## src/rtl/nibser_pkg.sv

```systemverilog
// Shared types and constants for the nibble serializer.
// Build option: NIBSER_PARITY_EN appends an even parity beat to each word.
package nibser_pkg;

    localparam int DEF_WIDTH = 4;

    typedef enum logic [1:0] {
        ST_IDLE   = 2'd0,
        ST_SHIFT  = 2'd1,
        ST_PARITY = 2'd2
    } state_t;

endpackage

```

## src/rtl/nibble_serializer_shift_reg_ld.sv

```systemverilog
// Parallel-load shift register; head is the bit on the wire.
// Shift direction follows MSB_FIRST, vacated bits fill with 0.
module shift_reg_ld #(
    parameter int WIDTH     = 4,
    parameter bit MSB_FIRST = 1'b1
) (
    input  logic             clk,
    input  logic             rst_n,
    input  logic             load,
    input  logic             shift,
    input  logic [WIDTH-1:0] din,
    output logic             head
);

    logic [WIDTH-1:0] q;

    always_ff @(posedge clk or negedge rst_n) begin
        if (!rst_n) begin
            q <= '0;
        end else if (load) begin
            q <= din;
        end else if (shift) begin
            if (MSB_FIRST) q <= {q[WIDTH-2:0], 1'b0};
            else           q <= {1'b0, q[WIDTH-1:1]};
        end
    end

    assign head = MSB_FIRST ? q[WIDTH-1] : q[0];

endmodule

```

## src/rtl/nibble_serializer.sv

```systemverilog
// Parallel-to-serial stage: one word in, one bit per accepted beat out.
// Build option: NIBSER_PARITY_EN adds a final even parity beat.
module nibble_serializer
    import nibser_pkg::*;
#(
    parameter int WIDTH     = DEF_WIDTH,
    parameter bit MSB_FIRST = 1'b1
) (
    input  logic             clk,
    input  logic             rst_n,
    input  logic [WIDTH-1:0] in_data,
    input  logic             in_valid,
    output logic             in_ready,
    output logic             ser_out,
    output logic             ser_valid,
    input  logic             ser_ready,
    output logic             ser_last,
    output logic             busy
);

    localparam int CW = $clog2(WIDTH + 1);
    localparam logic [CW-1:0] LAST_IDX = CW'(WIDTH - 1);

    state_t        state;
    logic [CW-1:0] count;
    logic          head;
    logic          accept;
    logic          beat;

    assign accept = (state == ST_IDLE) && in_valid && in_ready;
    assign beat   = ser_valid && ser_ready;

    shift_reg_ld #(
        .WIDTH     (WIDTH),
        .MSB_FIRST (MSB_FIRST)
    ) u_sreg (
        .clk   (clk),
        .rst_n (rst_n),
        .load  (accept),
        .shift ((state == ST_SHIFT) && beat),
        .din   (in_data),
        .head  (head)
    );

`ifdef NIBSER_PARITY_EN
    logic par;

    always_ff @(posedge clk or negedge rst_n) begin
        if (!rst_n)      par <= 1'b0;
        else if (accept) par <= ^in_data;
    end

    assign ser_out = (state == ST_PARITY) ? par : head;
`else
    assign ser_out = head;
`endif

    always_ff @(posedge clk or negedge rst_n) begin
        if (!rst_n) begin
            state     <= ST_IDLE;
            count     <= '0;
            in_ready  <= 1'b0;
            ser_valid <= 1'b0;
            ser_last  <= 1'b0;
            busy      <= 1'b0;
        end else begin
            unique case (state)
                ST_IDLE: begin
                    if (accept) begin
                        state     <= ST_SHIFT;
                        count     <= '0;
                        in_ready  <= 1'b0;
                        ser_valid <= 1'b1;
                        ser_last  <= 1'b0;
                        busy      <= 1'b1;
                    end else begin
                        in_ready  <= 1'b1;
                    end
                end
                ST_SHIFT: begin
                    if (beat) begin
                        count <= count + 1'b1;
                        if (count == LAST_IDX) begin
`ifdef NIBSER_PARITY_EN
                            state     <= ST_PARITY;
                            ser_last  <= 1'b1;
`else
                            state     <= ST_IDLE;
                            ser_valid <= 1'b0;
                            ser_last  <= 1'b0;
                            busy      <= 1'b0;
                            in_ready  <= 1'b1;
`endif
                        end else begin
`ifndef NIBSER_PARITY_EN
                            ser_last <= (count == LAST_IDX - 1'b1);
`endif
                        end
                    end
                end
`ifdef NIBSER_PARITY_EN
                ST_PARITY: begin
                    if (beat) begin
                        state     <= ST_IDLE;
                        ser_valid <= 1'b0;
                        ser_last  <= 1'b0;
                        busy      <= 1'b0;
                        in_ready  <= 1'b1;
                    end
                end
`endif
                default: begin
                    state <= ST_IDLE;
                end
            endcase
        end
    end

endmodule

```

## config.mk

```make
export PLATFORM = asap7
export DESIGN_NAME = nibble_serializer
export DESIGN_NICKNAME = d
export VERILOG_FILES = /design/src/rtl/nibser_pkg.sv /design/src/rtl/nibble_serializer_shift_reg_ld.sv /design/src/rtl/nibble_serializer.sv
export SDC_FILE = /design/constraint.sdc
export NUM_CORES = 1
export LEC_CHECK = 0
export BUFFER_PORTS_ARGS = -buffer_cell BUFx2_ASAP7_75t_R
export CELL_PAD_IN_SITES_DETAIL_PLACEMENT = 1
export CELL_PAD_IN_SITES_GLOBAL_PLACEMENT = 1
export CORE_UTILIZATION = 43
export CORNER = TC
export DETAILED_ROUTE_END_ITERATION = 12
export PLACE_DENSITY_LB_ADDON = 0.1
export SLEW_MARGIN = 20
export SYNTH_ARGS = -nofsm -noshare
export SYNTH_HDL_FRONTEND = slang
export SYNTH_SLANG_ARGS = --single-unit
```

## constraint.sdc

```tcl
# times in ps, capacitances in fF
create_clock -name clk -period 255 [get_ports clk]
set_input_delay 25.5 -clock clk [delete_from_list [all_inputs] [get_ports clk]]
set_output_delay 25.5 -clock clk [all_outputs]
set_load 3 [all_outputs]
```

==> summary.txt, run 1 <==
Outcome
  – Outcome: finished clean

Global route
  – M4 usage: 2.60%
  – Largest net degree at the start of global routing: 11
  – Total GRT Usage: 5.67%
  – Number of global-route vias before repair: 574
  – Grt peak-use layer: M3
  – GRT overflow: 0
  – M2 usage: 9.53%
  – First-pass GRT wire length: 253 um
  – Routing usage on M3: 12.9%

Critical path
  – Critical Path Start Type: register
  – Worst setup EP type: register
  – Flop2flop setup slack: 58 ps
  – CP max FO: 9
  – R2r worst-path depth: 4
  – WP data arrival: 221 ps
  – Crit Path Class: reg2reg
  – Worst Path Required: 279 ps

Route
  – Final ANT Viol Nets: 0
  – Routed vias: 537
  – Via/cell ratio: 5.21
  – Drc violations: 0
  – WL final: 150 um
  – Drt first pass iters: 3
  – Initial detailed-routing violation count: 16
  – DR WL/cell: 1.46 um

Final layout
  – Fill count: 124
  – Register area: 3.79 um^2
  – Most frequent cells in the layout: BUFx2 (17), INVx1 (10), DFFASRHQNx1 (10), TIEHIx1 (10)
  – Area delta synth->final: 35.5%
  – Commonest non-fill, non-tap cell in the layout: BUFx2
  – Non-filler cells, final: 103
  – Fin nets: 84
  – Antenna cell count: 0
  – Area of the multi-input gates: 2.68 um^2
  – Layout cell share with drive strength beyond 1: 41.3%

STA
  – Fmax: 5070 MHz
  – Unrepaired setup endpoints after global routing: no
  – Period utilisation layout: 77.4%
  – Headroom to the max-slew limit: 83.8%
  – # setup viols final: 0
  – Final setup TNS: 0 ps
  – Hold Violations, Final: 0
  – Slew Viols, Final: 0
  – Slew @ Worst Pin: 51.7 ps
  – Minimum clock period: 197 ps
  – Worst Skew: 2.34 ps

CTS
  – CTS buffer count: 3
  – H-tree depth: 1
  – Longest Clk Path Bufs: 2
  – CTS Sinks: 10
  – Worst-Skew Late Latency: 40 ps
  – CTS tree: done
  – Root buffer cell: BUFx2
  – Clock transition at path regs: 21 ps

Placement
  – Input/output buffers: 12
  – Post-DP HPWL: 111 um
  – RePlAce Congestion: 0.522
  – Placed cells: 97

Job
  – Maximum Capacitance Violations: 0

Floorplan
  – # IOs: 13
  – Row cnt: 14
  – Die width: 6.09 um
  – Die Area: 37.1 um^2
  – Overall die height: 6.09 um
  – Core Area: 15.3 um^2
  – Initial Util: 47.0%

Power
  – PwrDens: 25700 mW/mm^2
  – Maximum VDD drop: 5.20 mV
  – Leak pwr: 6.03 nW

Synth
  – Post-synthesis sequential area ratio: 52.7%
  – Synth warn: 1
  – Syn avg cell area: 0.147 um^2
  – Register bit total from synthesis: 10
  – Post-synth cell types: 20
  – Synth Cell Area: 7.19 um^2
  – Synthesized instance count: 49

Min path
  – Min-delay worst type: in2reg
  – Hold path cells: 2
-- Yosys cell counts (all sizes together) --
| library cell | n | share of area [%] |
|---|---|---|
| AND4 | 1 | 1.4 |
| AND2 | 1 | 1.2 |
| NOR2 | 3 | 4.5 |
| AO32 | 3 | 4.9 |
| OR2 | 1 | 1.2 |
| TIEHI | 1 | 0.61 |
| AND3 | 4 | 6.5 |
| OA21 | 2 | 2.8 |
| NAND2 | 1 | 1.2 |
| BUF | 1 | 1.0 |
| AO21 | 6 | 7.9 |
| AO22 | 2 | 4.1 |
| INV | 12 | 8.3 |
| AOI21 | 1 | 1.6 |
| DFFASRHQN | 10 | 53 |
-- routing by layer --
metal | vias up | wire, um
M6 | 0 | 0
M2 | 295 | 50
M7 | - | 0
M3 | 31 | 80
M1 | 202 | -
M4 | 9 | 14
M5 | 0 | 5
-- sequential cells by signal, summed over array words and instances (netlist names) --
register	flops
busy	1
count	3
in_ready	1
ser_last	1
u_sreg.q	4
-- worst max-delay path, cell delays in order (launching register included) --
cell	delay [ps]
DFFASRHQNx1	76
INVx3	24
AND2x2	29
AND4x1	33
AO21x2	18
-- timing repair --
action | in CTS | in global routing
hold buffers | 2 | 0
setup buffers | 0 | 0
endpoints found under the hold margin | 10 | 0
resized for setup | 0 | 0
-- path summary, 6_finish.rpt --
| path | startpoint | to |
|---|---|---|
| min in group asynchronous | rst_n | u_sreg.q[3] |
| hold / removal | in_data[0] | u_sreg.q[0] |
| max in group asynchronous | rst_n | ser_last |
| setup / recovery | busy | ser_last |
| setup reg to reg | busy | ser_last |
| hold reg to reg | u_sreg.q[1] | u_sreg.q[1] |
-- final cells by class --
cell class | count | area share (%)
multi-input cells | 25 | 27.5
inverters | 12 | 6.14
well taps | 28 | 8.38
repair buffers | 14 | 10.5
tie cells | 10 | 4.49
clock buffers | 4 | 4.04
flip-flops and latches | 10 | 38.9
-- report_power, final --
| group | switching (mW) | leakage [nW] | internal, mW | total [mW] |
|---|---|---|---|---|
| combinational | 0.0572 | 3.86 | 0.0540 | 0.111 |
| clock | 0.0171 | 0.443 | 0.0251 | 0.0422 |
| sequential | 0.0198 | 1.73 | 0.0776 | 0.0974 |
| total | 0.0941 | 6.03 | 0.157 | 0.251 |
-- cells by family (layout without fill, tap and decap cells) --
| group | count (synthesis) | in the layout | share of synthesized area [%] |
|---|---|---|---|
| AND/OR/NAND/NOR | 11 | 11 | 16.0 |
| AO/OA/AOI/OAI | 14 | 14 | 21.3 |
| flip-flops | 10 | 10 | 52.7 |
| buffers and inverters | 13 | 30 | 9.33 |
| other | 1 | 10 | 0.609 |
-- per-stage QoR --
stage / power, mW / instance area [um^2] / setup WS [ps] / hold WS (ps) / utilization (%)
3_5_place_dp: 0.209 / 9.20 / 62.7 / 29.0 / 60.1
2_1_floorplan: 0.185 / 7.58 / 68.8 / 4.34 / -
4_1_cts: 0.251 / 9.74 / 58.1 / 4.64 / 63.6
3_3_place_gp: 0.206 / 9.20 / 64.1 / 28.8 / 60.1
6_report: 0.251 / 9.74 / 57.7 / 4.09 / 63.6
5_1_grt: 0.259 / 9.74 / 51.8 / 3.71 / 63.6
Note: power is estimated with default switching activity, not from simulation.
==> run 2: changes to the inputs <==
--- a/config.mk
+++ b/config.mk
@@ -8,7 +8,7 @@
 export BUFFER_PORTS_ARGS = -buffer_cell BUFx2_ASAP7_75t_R
 export CELL_PAD_IN_SITES_DETAIL_PLACEMENT = 1
 export CELL_PAD_IN_SITES_GLOBAL_PLACEMENT = 1
-export CORE_UTILIZATION = 43
+export CORE_UTILIZATION = 36
 export CORNER = TC
 export DETAILED_ROUTE_END_ITERATION = 12
 export PLACE_DENSITY_LB_ADDON = 0.1
==> constraint.sdc (replaced) <==
# times in ps, capacitances in fF
create_clock -name clk -period 181 [get_ports clk]
set_input_delay 18.1 -clock clk [delete_from_list [all_inputs] [get_ports clk]]
set_output_delay 18.1 -clock clk [all_outputs]
set_load 3 [all_outputs]
==> run 2 against run 1 <==
Effect of this change: the run now ends with setup timing unresolved; first-iteration DRC count shrank 100%; sequential power rose by 38%; non-clock buffer count grew 6; largest cell class unchanged; critical path type is now reg2out; final cell count increased by 9.7%.
==> summary.txt, run 2 (synthesized netlist as in run 1, its figures left out) <==
Global route
  – Number of global-route vias before repair: 538 (was 574)
  – Grt peak-use layer: M2 (was M3)
  – Largest net degree at the start of global routing: 11 (unchanged)
  – Routing usage on M3: 8.96% (was 12.9%)
  – Total GRT Usage: 4.87% (was 5.67%)
  – M2 usage: 9.51% (was 9.53%)
  – First-pass GRT wire length: 239 um (was 253 um)
  – M4 usage: 2.30% (was 2.60%)
  – GRT overflow: 0 (unchanged)

Route
  – DR WL/cell: 1.33 um (was 1.46 um)
  – Initial detailed-routing violation count: 0 (was 16)
  – Via/cell ratio: 5.11 (was 5.21)
  – Routed vias: 577 (was 537)
  – WL final: 150 um (unchanged)
  – Drc violations: 0 (unchanged)
  – Final ANT Viol Nets: 0 (unchanged)
  – Drt first pass iters: 1 (was 3)

Power
  – Pwr Total: 0.391 mW (was 0.251 mW)
  – Maximum VDD drop: 9.23 mV (was 5.20 mV)
  – PwrDens: 36600 mW/mm^2 (was 25700 mW/mm^2)
  – Leak pwr: 7.34 nW (was 6.03 nW)

STA
  – Fmax: 5300 MHz
  – Hold_ws: 3.89 ps (was 4.09 ps)
  – Fin worst setup slack: -7.60 ps (was 57.7 ps)
  – Hold Violations, Final: 0 (unchanged)
  – Worst Skew: 2.48 ps (was 2.34 ps)
  – Slew @ Worst Pin: 45.5 ps (was 51.7 ps)
  – Headroom to the max-slew limit: 85.8% (was 83.8%)
  – # setup viols final: 9 (was 0)
  – Minimum clock period: 189 ps
  – Slew Viols, Final: 0 (unchanged)
  – Period utilisation layout: 104%
  – Unrepaired setup endpoints after global routing: yes (was no)

Final layout
  – Area delta synth->final: 48.7% (was 35.5%)
  – Final instance area: 10.7 um^2 (was 9.74 um^2)
  – Fin nets: 90 (was 84)
  – Most frequent cells in the layout: BUFx2 (16), INVx1 (10), DFFASRHQNx1 (10), TIEHIx1 (10), BUFx6f (4) (was BUFx2 (17), INVx1 (10), DFFASRHQNx1 (10), TIEHIx1 (10))
  – Commonest non-fill, non-tap cell in the layout: BUFx2 (unchanged)
  – Layout cell share with drive strength beyond 1: 45.7% (was 41.3%)
  – Antenna cell count: 0 (unchanged)
  – Fin util: 55.9% (was 63.6%)
  – Max FFs per register: 4 (unchanged)
  – Top flop regs: u_sreg.q (4), count (3) (unchanged)
  – Top reg by flops: u_sreg.q (unchanged)

Floorplan
  – Die width: 6.47 um (was 6.09 um)
  – Die Area: 41.8 um^2 (was 37.1 um^2)
  – Initial Util: 37.6% (was 47.0%)
  – Core Area: 19.1 um^2 (was 15.3 um^2)
  – Overall die height: 6.47 um (was 6.09 um)
  – Row cnt: 16 (was 14)
  – # IOs: 13 (unchanged)

Critical path
  – CP max FO: 4 (was 9)
  – Critical Path Max Stage Delay: 75 ps (was 76 ps)
  – Worst Path Required: 163 ps (was 279 ps)
  – CP Cell Sequence: INVx3, BUFx6f, BUFx6f (was INVx3, AND2x2, AND4x1, AO21x2)
  – CP most frequent cell: BUFx6f
  – Crit Path Class: reg2out (was reg2reg)
  – Critical-path top delay cell: DFFASRHQNx1 (unchanged)
  – WP data arrival: 171 ps (was 221 ps)
  – Critical Path Start Type: register (unchanged)
  – Worst setup EP type: output port (was register)

Placement
  – RePlAce Congestion: 0.472 (was 0.522)
  – DP Area: 9.61 um^2 (was 9.20 um^2)
  – Input/output buffers: 12 (unchanged)
  – Post-DP HPWL: 107 um (was 111 um)

CTS
  – CTS buffer count: 3 (unchanged)
  – Clock transition at path regs: 21 ps (about the same)
  – Worst-Skew Late Latency: 40 ps (about the same)
  – H-tree depth: 1 (unchanged)
  – Longest Clk Path Bufs: 2 (unchanged)
  – CTS Sinks: 10 (unchanged)
  – CTS tree: done (unchanged)
  – Root buffer cell: BUFx2 (unchanged)

Min path
  – Min-delay worst type: in2async (was in2reg)

Outcome
  – Failing checks: setup timing
  – Outcome: complete, but fails checks (was finished clean)

Job
  – Maximum Capacitance Violations: 0 (unchanged)
## run 2: cell types whose count changed in the layout (fill, tap and decap cells not counted), sizes merged
cell | previous run | this run
BUF | 18 | 24
## run 2: layout make-up
class,instances,area (um^2)
fill,150,8.44
tap,32,0.933
clock buffer,4,0.394
inverter,12,0.598
sequential,10,3.79
timing repair buffer,20,1.79
multi-input combinational,25,2.74
tie,10,0.437
## run 2: metal layers
metal  wire length [um]  share of wire (%)
M7                    0                  0
M6                    0                  0
M5                    9                6.0
M4                   10                6.7
M3                   74                 49
M2                   56                 37
## run 2: per-stage QoR
step	TNS [ps]	cells	setup WS, ps
final	-45.7	113	-7.60
after global routing	-84.4	113	-14.5
after CTS	-40.4	112	-8.60
after floorplan	-1.45	58	-1.45
after global placement	-0.932	103	-0.932
after detailed placement	-1.82	103	-0.992
## run 2: power breakdown
part	internal, mW	total [mW]	leakage (nW)	switching (mW)
Combinational	0.109	0.197	5.16	0.0884
Clock	0.0353	0.0592	0.443	0.0239
Sequential	0.109	0.134	1.73	0.0252
Total	0.253	0.391	7.34	0.137
## run 2: final timing paths
check	start	end	slack [ps]	cells after the start
max reg2reg	busy	count[0]	-7	5
min	rst_n	u_sreg.q[3]	4	3
min reg2reg	u_sreg.q[1]	u_sreg.q[1]	57	1
min in group clk	in_data[1]	u_sreg.q[1]	11	4
max	busy	busy	-8	3
max in group asynchronous	rst_n	u_sreg.q[0]	160	3
## run 2: repair_timing
item	CTS	global route
endpoints found under the hold margin	11	0
hold buffers	3	0
gates resized for setup	6	0
endpoints found under the setup margin	8	11
setup buffers	2	1
pin swaps	4	2
## run 2: critical path: cells and delay by family (launching register included)
family | cells | cell delay [ps]
buffers and inverters | 3 | 54
DFF | 1 | 75
==> run 3: changes to the inputs <==
--- a/config.mk
+++ b/config.mk
@@ -8,9 +8,11 @@
 export BUFFER_PORTS_ARGS = -buffer_cell BUFx2_ASAP7_75t_R
 export CELL_PAD_IN_SITES_DETAIL_PLACEMENT = 1
 export CELL_PAD_IN_SITES_GLOBAL_PLACEMENT = 1
+export CORE_ASPECT_RATIO = 1.2
 export CORE_UTILIZATION = 36
 export CORNER = TC
 export DETAILED_ROUTE_END_ITERATION = 12
+export MAX_ROUTING_LAYER = M5
 export PLACE_DENSITY_LB_ADDON = 0.1
 export SLEW_MARGIN = 20
 export SYNTH_ARGS = -nofsm -noshare
==> run 3 against run 2 <==
Effect of this change: the run still ends with setup timing unresolved; combinational power increased by 7%; worst hold slack improved by 2.5 ps; sequential share of layout area decreased by 0.19 points; register-to-register slack about the same; via count decreased by 5.9%; global-route usage increased by 1.2 points; die area increased by 0.19%.
==> summary.txt, run 3 (synthesized netlist as in run 1, its figures left out) <==
Outcome
  – Outcome: complete, but fails checks (unchanged)
  – Failing checks: setup timing (unchanged)

Global route
  – First-pass GRT wire length: 242 um (was 239 um)
  – Number of global-route vias before repair: 592 (was 538)
  – GRT overflow: 0 (unchanged)
  – Largest net degree at the start of global routing: 11 (unchanged)
  – Total GRT Usage: 6.11% (was 4.87%)

Floorplan
  – Initial Util: 38.7% (was 37.6%)
  – Overall die height: 6.90 um (was 6.47 um)
  – Die width: 6.08 um (was 6.47 um)
  – # IOs: 13 (unchanged)
  – Die Area: 41.9 um^2 (was 41.8 um^2)
  – Core Area: 18.6 um^2 (was 19.1 um^2)
  – Row cnt: 17 (was 16)

Job
  – Maximum Capacitance Violations: 0 (unchanged)

Placement
  – Placed cells: 106 (was 103)
  – Post-DP HPWL: 107 um (about the same)
  – Input/output buffers: 12 (unchanged)
  – RePlAce Congestion: 0.527 (was 0.472)

CTS
  – CTS Sinks: 10 (unchanged)
  – Worst-Skew Late Latency: 39 ps (was 40 ps)
  – H-tree depth: 1 (unchanged)
  – Root buffer cell: BUFx2 (unchanged)
  – CTS buffer count: 3 (unchanged)
  – CTS tree: done (unchanged)
  – Longest Clk Path Bufs: 2 (unchanged)
  – Clock transition at path regs: 19 ps (was 21 ps)

Final layout
  – Area of the multi-input gates: 2.74 um^2 (unchanged)
  – Fin nets: 92 (was 90)
  – Fill count: 140 (was 150)
  – Commonest non-fill, non-tap cell in the layout: BUFx2 (unchanged)
  – Layout cell share with drive strength beyond 1: 46.3% (was 45.7%)
  – Non-filler cells, final: 116 (was 113)
  – Top flop regs: u_sreg.q (4), count (3) (unchanged)
  – Antenna cell count: 0 (unchanged)
  – Max FFs per register: 4 (unchanged)
  – Area delta synth->final: 49.5% (was 48.7%)
  – Most frequent cells in the layout: BUFx2 (16), INVx1 (10), DFFASRHQNx1 (10), TIEHIx1 (10), BUFx3 (5) (was BUFx2 (16), INVx1 (10), DFFASRHQNx1 (10), TIEHIx1 (10), BUFx6f (4))
  – Register area: 3.79 um^2 (unchanged)
  – Top reg by flops: u_sreg.q (unchanged)

Power
  – PwrDens: 35200 mW/mm^2 (was 36600 mW/mm^2)
  – Leak pwr: 7.32 nW (was 7.34 nW)
  – Pwr Total: 0.379 mW (was 0.391 mW)
  – Maximum VDD drop: 7.21 mV (was 9.23 mV)

STA
  – Worst Skew: 2.23 ps (was 2.48 ps)
  – Hold_ws: 6.38 ps (was 3.89 ps)
  – Slew Viols, Final: 0 (unchanged)
  – Slew @ Worst Pin: 45.8 ps (was 45.5 ps)
  – # setup viols final: 6 (was 9)
  – Unrepaired setup endpoints after global routing: yes (unchanged)
  – Hold Violations, Final: 0 (unchanged)
  – Minimum clock period: 188 ps (was 189 ps)
  – Period utilisation layout: 104% (about the same)
  – Headroom to the max-slew limit: 85.7% (was 85.8%)
  – Fmax: 5320 MHz (was 5300 MHz)
  – Fin worst setup slack: -7.10 ps (was -7.60 ps)

Route
  – Drc violations: 0 (unchanged)
  – DR WL/cell: 1.22 um (was 1.33 um)
  – Final ANT Viol Nets: 0 (unchanged)
  – WL final: 141 um (was 150 um)
  – Routed vias: 543 (was 577)
  – Initial detailed-routing violation count: 4 (was 0)
  – Drt first pass iters: 2 (was 1)
  – Via/cell ratio: 4.68 (was 5.11)

Critical path
  – CP most frequent cell: BUFx6f (unchanged)
  – WP data arrival: 170 ps (was 171 ps)
  – Worst path buffer plus inverter count: 3 (unchanged)
  – Crit-path leading delay family: flip-flops (unchanged)
  – CP max FO: 5 (was 4)
  – CP Cell Sequence: INVx3, BUFx6f, BUFx6f (unchanged)
  – Critical Path Start Type: register (unchanged)
  – Critical-path top delay cell: DFFASRHQNx1 (unchanged)
  – Worst Path Required: 163 ps (about the same)
  – Worst setup EP type: output port (unchanged)
  – Crit Path Class: reg2out (unchanged)
  – Critical Path Max Stage Delay: 74 ps (was 75 ps)

Min path
  – Min-delay worst type: in2async (unchanged)
==> run 3: cell count changes in the layout (fill, tap and decap cells not counted) <==
cell | previous run | this run
BUFx8 | 1 | 0
BUFx3 | 3 | 5
==> run 3: what timing repair did <==
item	in CTS	in global routing
setup buffers	4	0
hold buffers	3	0
resized for setup	6	0
endpoints found under the setup margin	7	11
cloned	0	0
pin swaps	5	1
endpoints found under the hold margin	11	0
==> run 3: through the flow <==
stage / utilization (%) / setup WS, ps / area (um^2) / TNS (ps)
2_1_floorplan: - / -1.45 / 7.64 / -1.45
3_3_place_gp: 52.5 / 2.15 / 9.75 / 0
3_5_place_dp: 52.5 / -1.61 / 9.75 / -1.61
4_1_cts: 57.8 / -7.08 / 10.7 / -33.7
5_1_grt: 57.8 / -11.5 / 10.7 / -71.4
6_report: 57.8 / -7.10 / 10.7 / -36.1
==> run 3: worst register-to-register path: cells and delay by family (launching register included) <==
family | cells | stage delay (ps)
simple gates | 1 | 24
flops | 1 | 74
buf+inv | 3 | 57
compound gates | 1 | 16
==> run 3: area by class of cell <==
class	count	share of cell area, %
timing repair buffer	22	18.3
multi-input combinational	25	25.5
sequential	10	35.3
tie	10	4.07
inverter	12	5.56
clock buffer	3	2.04
tap	34	9.23
==> run 3: report_power, final <==
part / total [mW] / internal [mW] / switching (mW)
logic: 0.210 / 0.117 / 0.0932
clock network: 0.0381 / 0.0171 / 0.0210
registers: 0.131 / 0.109 / 0.0214
==> run 3: worst paths after layout <==
check,from,end,slack (ps),depth (start not counted)
max reg2reg,busy,count[0],-6,5
min reg2reg,u_sreg.q[1],u_sreg.q[1],57,1
max,busy,busy,-7,3
max in group asynchronous,rst_n,u_sreg.q[1],159,3
min,rst_n,ser_last,6,3
min in group clk,in_data[1],u_sreg.q[1],15,4
==> run 3: metal layers <==
| metal | share of wire, % | track usage, % | vias up | wire (um) |
|---|---|---|---|---|
| M6 | 0 | - | 0 | 0 |
| M4 | 6.4 | 1.79 | 8 | 9 |
| M3 | 51 | 9.40 | 21 | 72 |
| M2 | 40 | 9.56 | 297 | 56 |
| M5 | 2.1 | 2.18 | 0 | 3 |
| M7 | 0 | - | - | 0 |
| M1 | - | - | 217 | - |
